**src/rtl/bullet_pkg.sv**
```systemverilog
// rtl/bullet_pkg.sv - shared types, state encoding and preset table for the bullet pool
package bullet_pkg;

    localparam int PRESET_W = 8;

    typedef enum logic [1:0] {
        COL_WHITE = 2'd0,
        COL_GREEN = 2'd1,
        COL_BLUE  = 2'd2
    } color_e;

    typedef struct packed {
        logic                render;
        color_e              color;
        logic [PRESET_W-1:0] w;
        logic [PRESET_W-1:0] h;
        logic [PRESET_W-1:0] x;
        logic [PRESET_W-1:0] y;
    } slot_t;

    typedef enum logic [1:0] {
        ST_IDLE = 2'd0,
        ST_RUN  = 2'd1,
        ST_DONE = 2'd2
    } state_e;

    function automatic slot_t preset_slot(input int i);
        slot_t s;
        s.render = 1'b0;
        s.color  = COL_WHITE;
        s.w      = '0;
        s.h      = '0;
        s.x      = '0;
        s.y      = '0;
        case (i)
            0: begin
                s.render = 1'b1; s.color = COL_GREEN;
                s.w = 8'd16;  s.h = 8'd16;  s.x = 8'd160; s.y = 8'd19;
            end
            1: begin
                s.render = 1'b1; s.color = COL_BLUE;
                s.w = 8'd100; s.h = 8'd100; s.x = 8'd56;  s.y = 8'd19;
            end
            2: begin
                s.render = 1'b1; s.color = COL_WHITE;
                s.w = 8'd16;  s.h = 8'd16;  s.x = 8'd128; s.y = 8'd19;
            end
            default: ;
        endcase
        return s;
    endfunction

    function automatic int preset_count(input int n);
        int c;
        c = 0;
        for (int i = 0; i < n; i++) begin
            if (preset_slot(i).render) c++;
        end
        return c;
    endfunction

endpackage

```
**src/rtl/bullet_pool_if.sv**
```systemverilog
// rtl/bullet_pool_if.sv - spawn handshake bundle between the wave generator and the pool
interface bullet_pool_if #(
    parameter int COORD_W = 8
);
    logic                 spawn_valid;
    logic                 spawn_ready;
    logic [2*COORD_W-1:0] spawn_pos;
    logic [2*COORD_W-1:0] spawn_size;
    logic [1:0]           spawn_color;

    modport master (
        output spawn_valid, spawn_pos, spawn_size, spawn_color,
        input  spawn_ready
    );

    modport slave (
        input  spawn_valid, spawn_pos, spawn_size, spawn_color,
        output spawn_ready
    );
endinterface

```
**src/rtl/bullet_slot_sel.sv**
```systemverilog
// rtl/bullet_slot_sel.sv - priority encoder picking the lowest inactive slot for a spawn
module bullet_slot_sel #(
    parameter int N_BULLETS = 8,
    parameter int IDX_W     = $clog2(N_BULLETS)
) (
    input  logic [N_BULLETS-1:0] render_i,
    output logic [IDX_W-1:0]     free_idx_o,
    output logic                 any_free_o
);

    // Scan from the top down so the last hit is the lowest free index.
    always_comb begin
        free_idx_o = '0;
        any_free_o = 1'b0;
        for (int i = N_BULLETS - 1; i >= 0; i--) begin
            if (!render_i[i]) begin
                free_idx_o = IDX_W'(i);
                any_free_o = 1'b1;
            end
        end
    end

endmodule

```
**src/rtl/bullet_pool.sv**
```systemverilog
// rtl/bullet_pool.sv - enemy bullet pool: move/wrap, kill, spawn, run/idle/done FSM
// Optional: define BULLET_WRAP_KILL_EN to retire bullets at Y_LIMIT instead of wrapping.
module bullet_pool
    import bullet_pkg::*;
#(
    parameter int N_BULLETS = 8,
    parameter int COORD_W   = 8,
    parameter int STEP      = 5,
    parameter int Y_LIMIT   = 200,
    parameter int Y_RESTART = 1,
    parameter int TICK_DIV  = 1,
    parameter int IDX_W     = $clog2(N_BULLETS)
) (
    input  logic                 clk,
    input  logic                 rst_n,
    input  logic                 run,
    input  logic                 collide,
    input  logic [IDX_W-1:0]     collide_idx,
    input  logic [IDX_W-1:0]     vga_idx,
    output logic [2*COORD_W-1:0] vga_pos,
    output logic [2*COORD_W-1:0] vga_size,
    output logic [1:0]           vga_color,
    output logic                 vga_render,
    input  logic [IDX_W-1:0]     hit_idx,
    output logic [2*COORD_W-1:0] hit_pos,
    output logic [2*COORD_W-1:0] hit_size,
    output logic [1:0]           hit_color,
    output logic                 hit_render,
    bullet_pool_if.slave         spawn_if,
    output logic [IDX_W:0]       active_count,
    output logic                 wave_done
);

    localparam int TICK_W = (TICK_DIV > 1) ? $clog2(TICK_DIV) : 1;
    localparam logic [IDX_W:0] COUNT_RST = (IDX_W + 1)'(preset_count(N_BULLETS));

    state_e st_q, st_d;

    logic [N_BULLETS-1:0] render_q, render_d;
    logic [1:0]           color_q [N_BULLETS];
    logic [1:0]           color_d [N_BULLETS];
    logic [COORD_W-1:0]   w_q [N_BULLETS];
    logic [COORD_W-1:0]   w_d [N_BULLETS];
    logic [COORD_W-1:0]   h_q [N_BULLETS];
    logic [COORD_W-1:0]   h_d [N_BULLETS];
    logic [COORD_W-1:0]   x_q [N_BULLETS];
    logic [COORD_W-1:0]   x_d [N_BULLETS];
    logic [COORD_W-1:0]   y_q [N_BULLETS];
    logic [COORD_W-1:0]   y_d [N_BULLETS];

    logic [TICK_W-1:0]    tick_q, tick_d;
    logic [IDX_W:0]       active_count_q, popcnt;

    logic [N_BULLETS-1:0] pre_render;
    logic [1:0]           pre_color [N_BULLETS];
    logic [COORD_W-1:0]   pre_w [N_BULLETS];
    logic [COORD_W-1:0]   pre_h [N_BULLETS];
    logic [COORD_W-1:0]   pre_x [N_BULLETS];
    logic [COORD_W-1:0]   pre_y [N_BULLETS];

    logic                 in_run, move_tick, kill_en, spawn_fire, any_free;
    logic [IDX_W-1:0]     free_idx;

    for (genvar g = 0; g < N_BULLETS; g++) begin : g_preset
        localparam slot_t PRE = preset_slot(g);
        assign pre_render[g] = PRE.render;
        assign pre_color[g]  = PRE.color;
        assign pre_w[g]      = COORD_W'(PRE.w);
        assign pre_h[g]      = COORD_W'(PRE.h);
        assign pre_x[g]      = COORD_W'(PRE.x);
        assign pre_y[g]      = COORD_W'(PRE.y);
    end

    bullet_slot_sel #(
        .N_BULLETS (N_BULLETS),
        .IDX_W     (IDX_W)
    ) u_slot_sel (
        .render_i   (render_q),
        .free_idx_o (free_idx),
        .any_free_o (any_free)
    );

    always_comb begin
        popcnt = '0;
        for (int i = 0; i < N_BULLETS; i++) begin
            popcnt = popcnt + (IDX_W + 1)'(render_q[i]);
        end
    end

    always_ff @(posedge clk or negedge rst_n) begin
        if (!rst_n) begin
            st_q <= ST_IDLE;
        end else begin
            st_q <= st_d;
        end
    end

    // DONE is decided on the next value of active_count, i.e. the live population now.
    always_comb begin
        st_d = st_q;
        case (st_q)
            ST_IDLE: if (run) st_d = ST_RUN;
            ST_RUN: begin
                if (!run)             st_d = ST_IDLE;
                else if (popcnt == '0) st_d = ST_DONE;
            end
            ST_DONE: if (!run) st_d = ST_IDLE;
            default: st_d = ST_IDLE;
        endcase
    end

    always_comb begin
        in_run               = (st_q == ST_RUN);
        wave_done            = (st_q == ST_DONE);
        spawn_if.spawn_ready = in_run && any_free;
    end

    assign move_tick  = in_run && (tick_q == TICK_W'(TICK_DIV - 1));
    assign kill_en    = in_run && collide && (32'(collide_idx) < N_BULLETS);
    assign spawn_fire = spawn_if.spawn_valid && spawn_if.spawn_ready;

    always_comb begin
        tick_d = '0;
        if (in_run && !move_tick) tick_d = tick_q + 1'b1;
    end

    always_comb begin
        logic [COORD_W:0] sum;
        logic             wrap;
        sum      = '0;
        wrap     = 1'b0;
        render_d = render_q;
        color_d  = color_q;
        w_d      = w_q;
        h_d      = h_q;
        x_d      = x_q;
        y_d      = y_q;
        if (st_q == ST_IDLE) begin
            render_d = pre_render;
            color_d  = pre_color;
            w_d      = pre_w;
            h_d      = pre_h;
            x_d      = pre_x;
            y_d      = pre_y;
        end else if (in_run) begin
            for (int i = 0; i < N_BULLETS; i++) begin
                sum  = {1'b0, y_q[i]} + (COORD_W + 1)'(STEP);
                wrap = (32'(y_q[i]) >= Y_LIMIT) || sum[COORD_W];
                if (render_q[i]) begin
                    if (kill_en && (collide_idx == IDX_W'(i))) begin
                        render_d[i] = 1'b0;
                    end else if (move_tick) begin
                        if (wrap) begin
`ifdef BULLET_WRAP_KILL_EN
                            render_d[i] = 1'b0;
`else
                            y_d[i] = COORD_W'(Y_RESTART);
`endif
                        end else begin
                            y_d[i] = sum[COORD_W-1:0];
                        end
                    end
                end else if (spawn_fire && (free_idx == IDX_W'(i))) begin
                    render_d[i] = 1'b1;
                    color_d[i]  = spawn_if.spawn_color;
                    x_d[i]      = spawn_if.spawn_pos[2*COORD_W-1:COORD_W];
                    y_d[i]      = spawn_if.spawn_pos[COORD_W-1:0];
                    w_d[i]      = spawn_if.spawn_size[2*COORD_W-1:COORD_W];
                    h_d[i]      = spawn_if.spawn_size[COORD_W-1:0];
                end
            end
        end
    end

    always_ff @(posedge clk or negedge rst_n) begin
        if (!rst_n) begin
            render_q       <= pre_render;
            tick_q         <= '0;
            active_count_q <= COUNT_RST;
            for (int i = 0; i < N_BULLETS; i++) begin
                color_q[i] <= pre_color[i];
                w_q[i]     <= pre_w[i];
                h_q[i]     <= pre_h[i];
                x_q[i]     <= pre_x[i];
                y_q[i]     <= pre_y[i];
            end
        end else begin
            render_q       <= render_d;
            tick_q         <= tick_d;
            active_count_q <= popcnt;
            for (int i = 0; i < N_BULLETS; i++) begin
                color_q[i] <= color_d[i];
                w_q[i]     <= w_d[i];
                h_q[i]     <= h_d[i];
                x_q[i]     <= x_d[i];
                y_q[i]     <= y_d[i];
            end
        end
    end

    assign active_count = active_count_q;

    // Out-of-range indices match no slot and read back as zero.
    always_comb begin
        vga_pos    = '0;
        vga_size   = '0;
        vga_color  = '0;
        vga_render = 1'b0;
        hit_pos    = '0;
        hit_size   = '0;
        hit_color  = '0;
        hit_render = 1'b0;
        for (int i = 0; i < N_BULLETS; i++) begin
            if (vga_idx == IDX_W'(i)) begin
                vga_pos    = {x_q[i], y_q[i]};
                vga_size   = {w_q[i], h_q[i]};
                vga_color  = color_q[i];
                vga_render = render_q[i];
            end
            if (hit_idx == IDX_W'(i)) begin
                hit_pos    = {x_q[i], y_q[i]};
                hit_size   = {w_q[i], h_q[i]};
                hit_color  = color_q[i];
                hit_render = render_q[i];
            end
        end
    end

endmodule

```
**src/flat_wrapper.sv**
```systemverilog
// flat-port wrapper written by rule: the top's interface ports become plain ports
module bullet_pool_flat import bullet_pkg::*;
#(
    parameter int N_BULLETS = 8,
    parameter int COORD_W   = 8,
    parameter int STEP      = 5,
    parameter int Y_LIMIT   = 200,
    parameter int Y_RESTART = 1,
    parameter int TICK_DIV  = 1,
    parameter int IDX_W     = $clog2(N_BULLETS)
)
  (clk, rst_n, run, collide, collide_idx, vga_idx, vga_pos, vga_size, vga_color, vga_render, hit_idx, hit_pos, hit_size, hit_color, hit_render, active_count, wave_done, spawn_if_spawn_valid, spawn_if_spawn_pos, spawn_if_spawn_size, spawn_if_spawn_color, spawn_if_spawn_ready);
  bullet_pool_if #(.COORD_W(COORD_W)) spawn_if_i ();
  input  logic clk;
  input  logic rst_n;
  input  logic run;
  input  logic collide;
  input  logic [IDX_W-1:0] collide_idx;
  input  logic [IDX_W-1:0] vga_idx;
  output logic [2*COORD_W-1:0] vga_pos;
  output logic [2*COORD_W-1:0] vga_size;
  output logic [1:0] vga_color;
  output logic vga_render;
  input  logic [IDX_W-1:0] hit_idx;
  output logic [2*COORD_W-1:0] hit_pos;
  output logic [2*COORD_W-1:0] hit_size;
  output logic [1:0] hit_color;
  output logic hit_render;
  output logic [IDX_W:0] active_count;
  output logic wave_done;
  input wire logic [$bits(spawn_if_i.spawn_valid)-1:0] spawn_if_spawn_valid;
  input wire logic [$bits(spawn_if_i.spawn_pos)-1:0] spawn_if_spawn_pos;
  input wire logic [$bits(spawn_if_i.spawn_size)-1:0] spawn_if_spawn_size;
  input wire logic [$bits(spawn_if_i.spawn_color)-1:0] spawn_if_spawn_color;
  output wire logic [$bits(spawn_if_i.spawn_ready)-1:0] spawn_if_spawn_ready;
  assign spawn_if_i.spawn_valid = spawn_if_spawn_valid;
  assign spawn_if_i.spawn_pos = spawn_if_spawn_pos;
  assign spawn_if_i.spawn_size = spawn_if_spawn_size;
  assign spawn_if_i.spawn_color = spawn_if_spawn_color;
  assign spawn_if_spawn_ready = spawn_if_i.spawn_ready;
  bullet_pool #(.N_BULLETS(N_BULLETS), .COORD_W(COORD_W), .STEP(STEP), .Y_LIMIT(Y_LIMIT), .Y_RESTART(Y_RESTART), .TICK_DIV(TICK_DIV), .IDX_W(IDX_W)) u_core (.clk(clk), .rst_n(rst_n), .run(run), .collide(collide), .collide_idx(collide_idx), .vga_idx(vga_idx), .vga_pos(vga_pos), .vga_size(vga_size), .vga_color(vga_color), .vga_render(vga_render), .hit_idx(hit_idx), .hit_pos(hit_pos), .hit_size(hit_size), .hit_color(hit_color), .hit_render(hit_render), .spawn_if(spawn_if_i), .active_count(active_count), .wave_done(wave_done));
endmodule
```
**config.mk**
```make
export PLATFORM = ihp-sg13g2
export DESIGN_NAME = bullet_pool_flat
export DESIGN_NICKNAME = d
export VERILOG_FILES = /design/src/rtl/bullet_pkg.sv /design/src/rtl/bullet_pool_if.sv /design/src/rtl/bullet_slot_sel.sv /design/src/rtl/bullet_pool.sv /design/src/flat_wrapper.sv
export SDC_FILE = /design/constraint.sdc
export NUM_CORES = 1
export LEC_CHECK = 0
export CAP_MARGIN = 20
export CORE_ASPECT_RATIO = 0.9
export CORE_MARGIN = 20
export CORE_UTILIZATION = 40
export CTS_BUF_LIST = sg13g2_buf_16
export DETAILED_ROUTE_END_ITERATION = 16
export DONT_BUFFER_PORTS = 1
export GPL_TIMING_DRIVEN = 1
export PLACE_DENSITY = 0.53
export SYNTH_ARGS = -nofsm -noshare
export SYNTH_HDL_FRONTEND = slang
export SYNTH_SLANG_ARGS = --single-unit
```
**constraint.sdc**
```tcl
create_clock -name clk -period 2.1 [get_ports clk]
set_input_delay 0.105 -clock clk [delete_from_list [all_inputs] [get_ports clk]]
set_output_delay 0.105 -clock clk [all_outputs]
set_load 0.02 [all_outputs]
```
==> results.sh <==
export IMPL_cts_buffers_inserted=45
export IMPL_preCtsSetupSlack_ns=0.102
export IMPL_wl_per_cell_um=43.4
export IMPL_slew_viol_final=0
export IMPL_netlist_area_um2=31100
export IMPL_metal3_usage=0.201
export IMPL_via_count=17600
export IMPL_rows=69
export IMPL_pin_count=124
export IMPL_metal4_usage=0.00787
export IMPL_ys_seq_elements=286
export IMPL_cts_sinks=286
export IMPL_cts_buffer_depth=3
export IMPL_synth_most_common_cell="nand2_1"
export IMPL_grt_overflow_total=0
export IMPL_fin_hold_ws_ns=-0.00821
export IMPL_holdCritPathClass="in2async"
export IMPL_chipHeight_um=305
export IMPL_internal_power_uw=11300
export IMPL_cp_required_ns=2.25
export IMPL_ir_drop_uv=16500
export IMPL_cts_setup_buffers=0
export IMPL_avgViaCountPerCell=7.98
export IMPL_synthToLayoutAreaGrowth_pct=7.08
export IMPL_p_sw_uw=2660
export IMPL_p_leak_uw=2.86
export IMPL_power_density_nw_per_um2=420
export IMPL_firstDrtPassIters=7
export IMPL_min_period_ns=1.97
export IMPL_die_w_um=334
export IMPL_outcome="finished, violations left"
export IMPL_violations="negative hold slack"
export IMPL_critPathKind="reg2reg"
export IMPL_synth_fp_nets=2243
export IMPL_drc=0
export IMPL_clk_latency_ns=0.28
export IMPL_htreeDepth=3
export IMPL_routabilityCongestion=0.528
export IMPL_wirelength_mm=96.0
export IMPL_grt_pass1_vias=17000
export IMPL_ant_nets=0
export IMPL_synth_cell_types=33
export IMPL_grt_util_metal2=0.277
export IMPL_nets=2254
export IMPL_synthFlopType="dfrbpq_1"
export IMPL_rsz0062_at_grt="no"
export IMPL_ys_seq_area_frac=0.450
export IMPL_drv_fanout=0
export IMPL_dp_cells=2119
export IMPL_grt_busiest_layer="Metal2"
export IMPL_startpoint_type="flop"
export IMPL_hold_viol_final=2
export IMPL_yosys_top_cells_count="nand2_1, a22oi_1, dfrbpq_1"
export IMPL_synth_warnings=1
export IMPL_power_share_clock=0.371
export IMPL_max_cap_violations=0
export IMPL_max_slew_margin=0.563
export IMPL_grt_pass1_wl_mm=138
export IMPL_core_area_um2=76600
export IMPL_p_seq_frac=0.556
export IMPL_dieArea_um2=102000
export IMPL_setup_slack_ns=0.129
export IMPL_swShare=0.190
export IMPL_cts_root_buf="buf_16"
export IMPL_dp_hpwl_mm=69.0
export IMPL_syn_area_per_cell_um2=14.2
export IMPL_groute_usage_overall=0.120
export IMPL_comb_power_share=0.073
export IMPL_synth_top_area_frac=0.450
export IMPL_fin_skew_ns=0.0128
export IMPL_n_antenna_cell=0
export IMPL_finalSetupViolCount=0
export IMPL_tap_cells=0
export IMPL_finalCritPeriodShare=0.938
export IMPL_initial_core_util=0.406
export IMPL_cp_end_kind="flop"
export IMPL_worstPathArrival_ns=2.12
export IMPL_port_buffers=0
export IMPL_synthTopCellsByArea="dfrbpq_1, a22oi_1, nand2_1"
export IMPL_cts_tree="done"
export IMPL_yosys_area_top_type="dfrbpq_1"
export IMPL_drive_above_1_share=0.0453
export IMPL_max_freq_mhz=507
export IMPL_grt_start_max_net_pins=287
export IMPL_critPathMaxFanout=8
export IMPL_grt_antenna_before_repair=0
export IMPL_clkTransAtPathRegs_ns=0.03
export IMPL_synthCells=2195
export IMPL_stdcell_count=2209
export IMPL_drt_iter0_drc=1581
export IMPL_max_slew_worst_pin_slew_ns=1.10
export IMPL_fin_setup_tns_ns=0
layout by cell type, fill, tap and decap left out, types with 6 or more instances in the layout:
cell           instances
nand2_1              431
a22oi_1              311
dfrbpq_1             286
a21oi_1              231
buf_1                201
o21ai_1              105
nand4_1               89
nor2_1                82
inv_1                 75
nor3_1                51
buf_16                49
dlygate4sd3_1         40
a21o_1                39
nand3_1               36
a221oi_1              29
buf_2                 28
nor2b_1               23
and2_1                20
xnor2_1               10
nand2b_1               9
or2_1                  9
buf_4                  8
and3_1                 7
mux2_1                 6
per-stage QoR:
| step | area, µm² | total power, µW | util |
|---|---|---|---|
| global placement | 30400 | 8750 | 0.397 |
| floorplan | 31100 | 8490 | - |
| detailed placement | 30400 | 8760 | 0.397 |
| global route | 33300 | 14300 | 0.435 |
| finish | 33300 | 14000 | 0.435 |
| CTS | 33300 | 14000 | 0.435 |
state kept, by name, indices dropped and copies added, names as in the netlist:
signal,count
u_core.h_q,64
u_core.w_q,64
u_core.x_q,64
u_core.y_q,64
u_core.color_q,16
u_core.render_q,8
u_core.active_count,4
u_core.st_q,2
critical path, cell delays in order (launching register included):
cell	delay (ns)
dfrbpq_1	0.24
nand3b_1	0.29
nor2_1	0.26
nand3_1	0.60
buf_4	0.25
buf_8	0.10
nand2_1	0.04
a21oi_1	0.06
final cells by class:
type / instances / area, µm²
fillers: 4686 / 43300
multi-input cells: 1516 / 14100
flip-flops and latches: 286 / 14000
repair buffers: 281 / 2580
clock buffers: 49 / 2220
inverters: 76 / 419
clock inverters: 1 / 7.26
kinds of logic after synthesis:
| group | synth area share |
|---|---|
| AO/OA/AOI/OAI | 0.236 |
| XOR/XNOR | 0.00606 |
| buffers and inverters | 0.0973 |
| flip-flops | 0.450 |
| multiplexers | 0.00350 |
| AND/OR/NAND/NOR | 0.207 |
what timing repair did:
action,4_1_cts,5_1_grt
resized for setup,0,2
hold endpoints to repair,240,0
endpoints found under the setup margin,0,1
hold buffers,40,0
power groups by stage:
stage          clock (µW)  sequential (µW)  combinational, µW
4_1_cts              5210             7790               1010
5_1_grt              5410             7820               1110
2_1_floorplan           0             7710                780
3_5_place_dp            0             7850                912
6_report             5190             7790               1020
3_3_place_gp            0             7850                905
metal layers:
layer | routed length (µm) | up-vias
Metal1 | - | 7961
Metal2 | 43900 | 8632
Metal3 | 44700 | 971
Metal4 | 6950 | 56
Metal5 | 452 | -
final timing paths:
path                                               start                             to  slack, ns  cells after the start
min in group clk                   spawn_if_spawn_pos[5]     u_core.y_q[29]$_DFFE_PN0P_       0.05                      3
max in group asynchronous                          rst_n     u_core.w_q[17]$_DFFE_PN0P_       1.83                      0
max                           u_core.st_q[0]$_DFFE_PN0P_     u_core.w_q[39]$_DFFE_PN0P_       0.13                      7
min                                                rst_n      u_core.h_q[3]$_DFFE_PN0P_     -0.008                      0
min reg2reg                u_core.color_q[0]$_DFFE_PN0P_  u_core.color_q[0]$_DFFE_PN0P_       0.31                      2
max reg2reg                   u_core.st_q[0]$_DFFE_PN0P_     u_core.w_q[39]$_DFFE_PN0P_       0.13                      7
No activity file was read; power rests on OpenSTA's default activity.
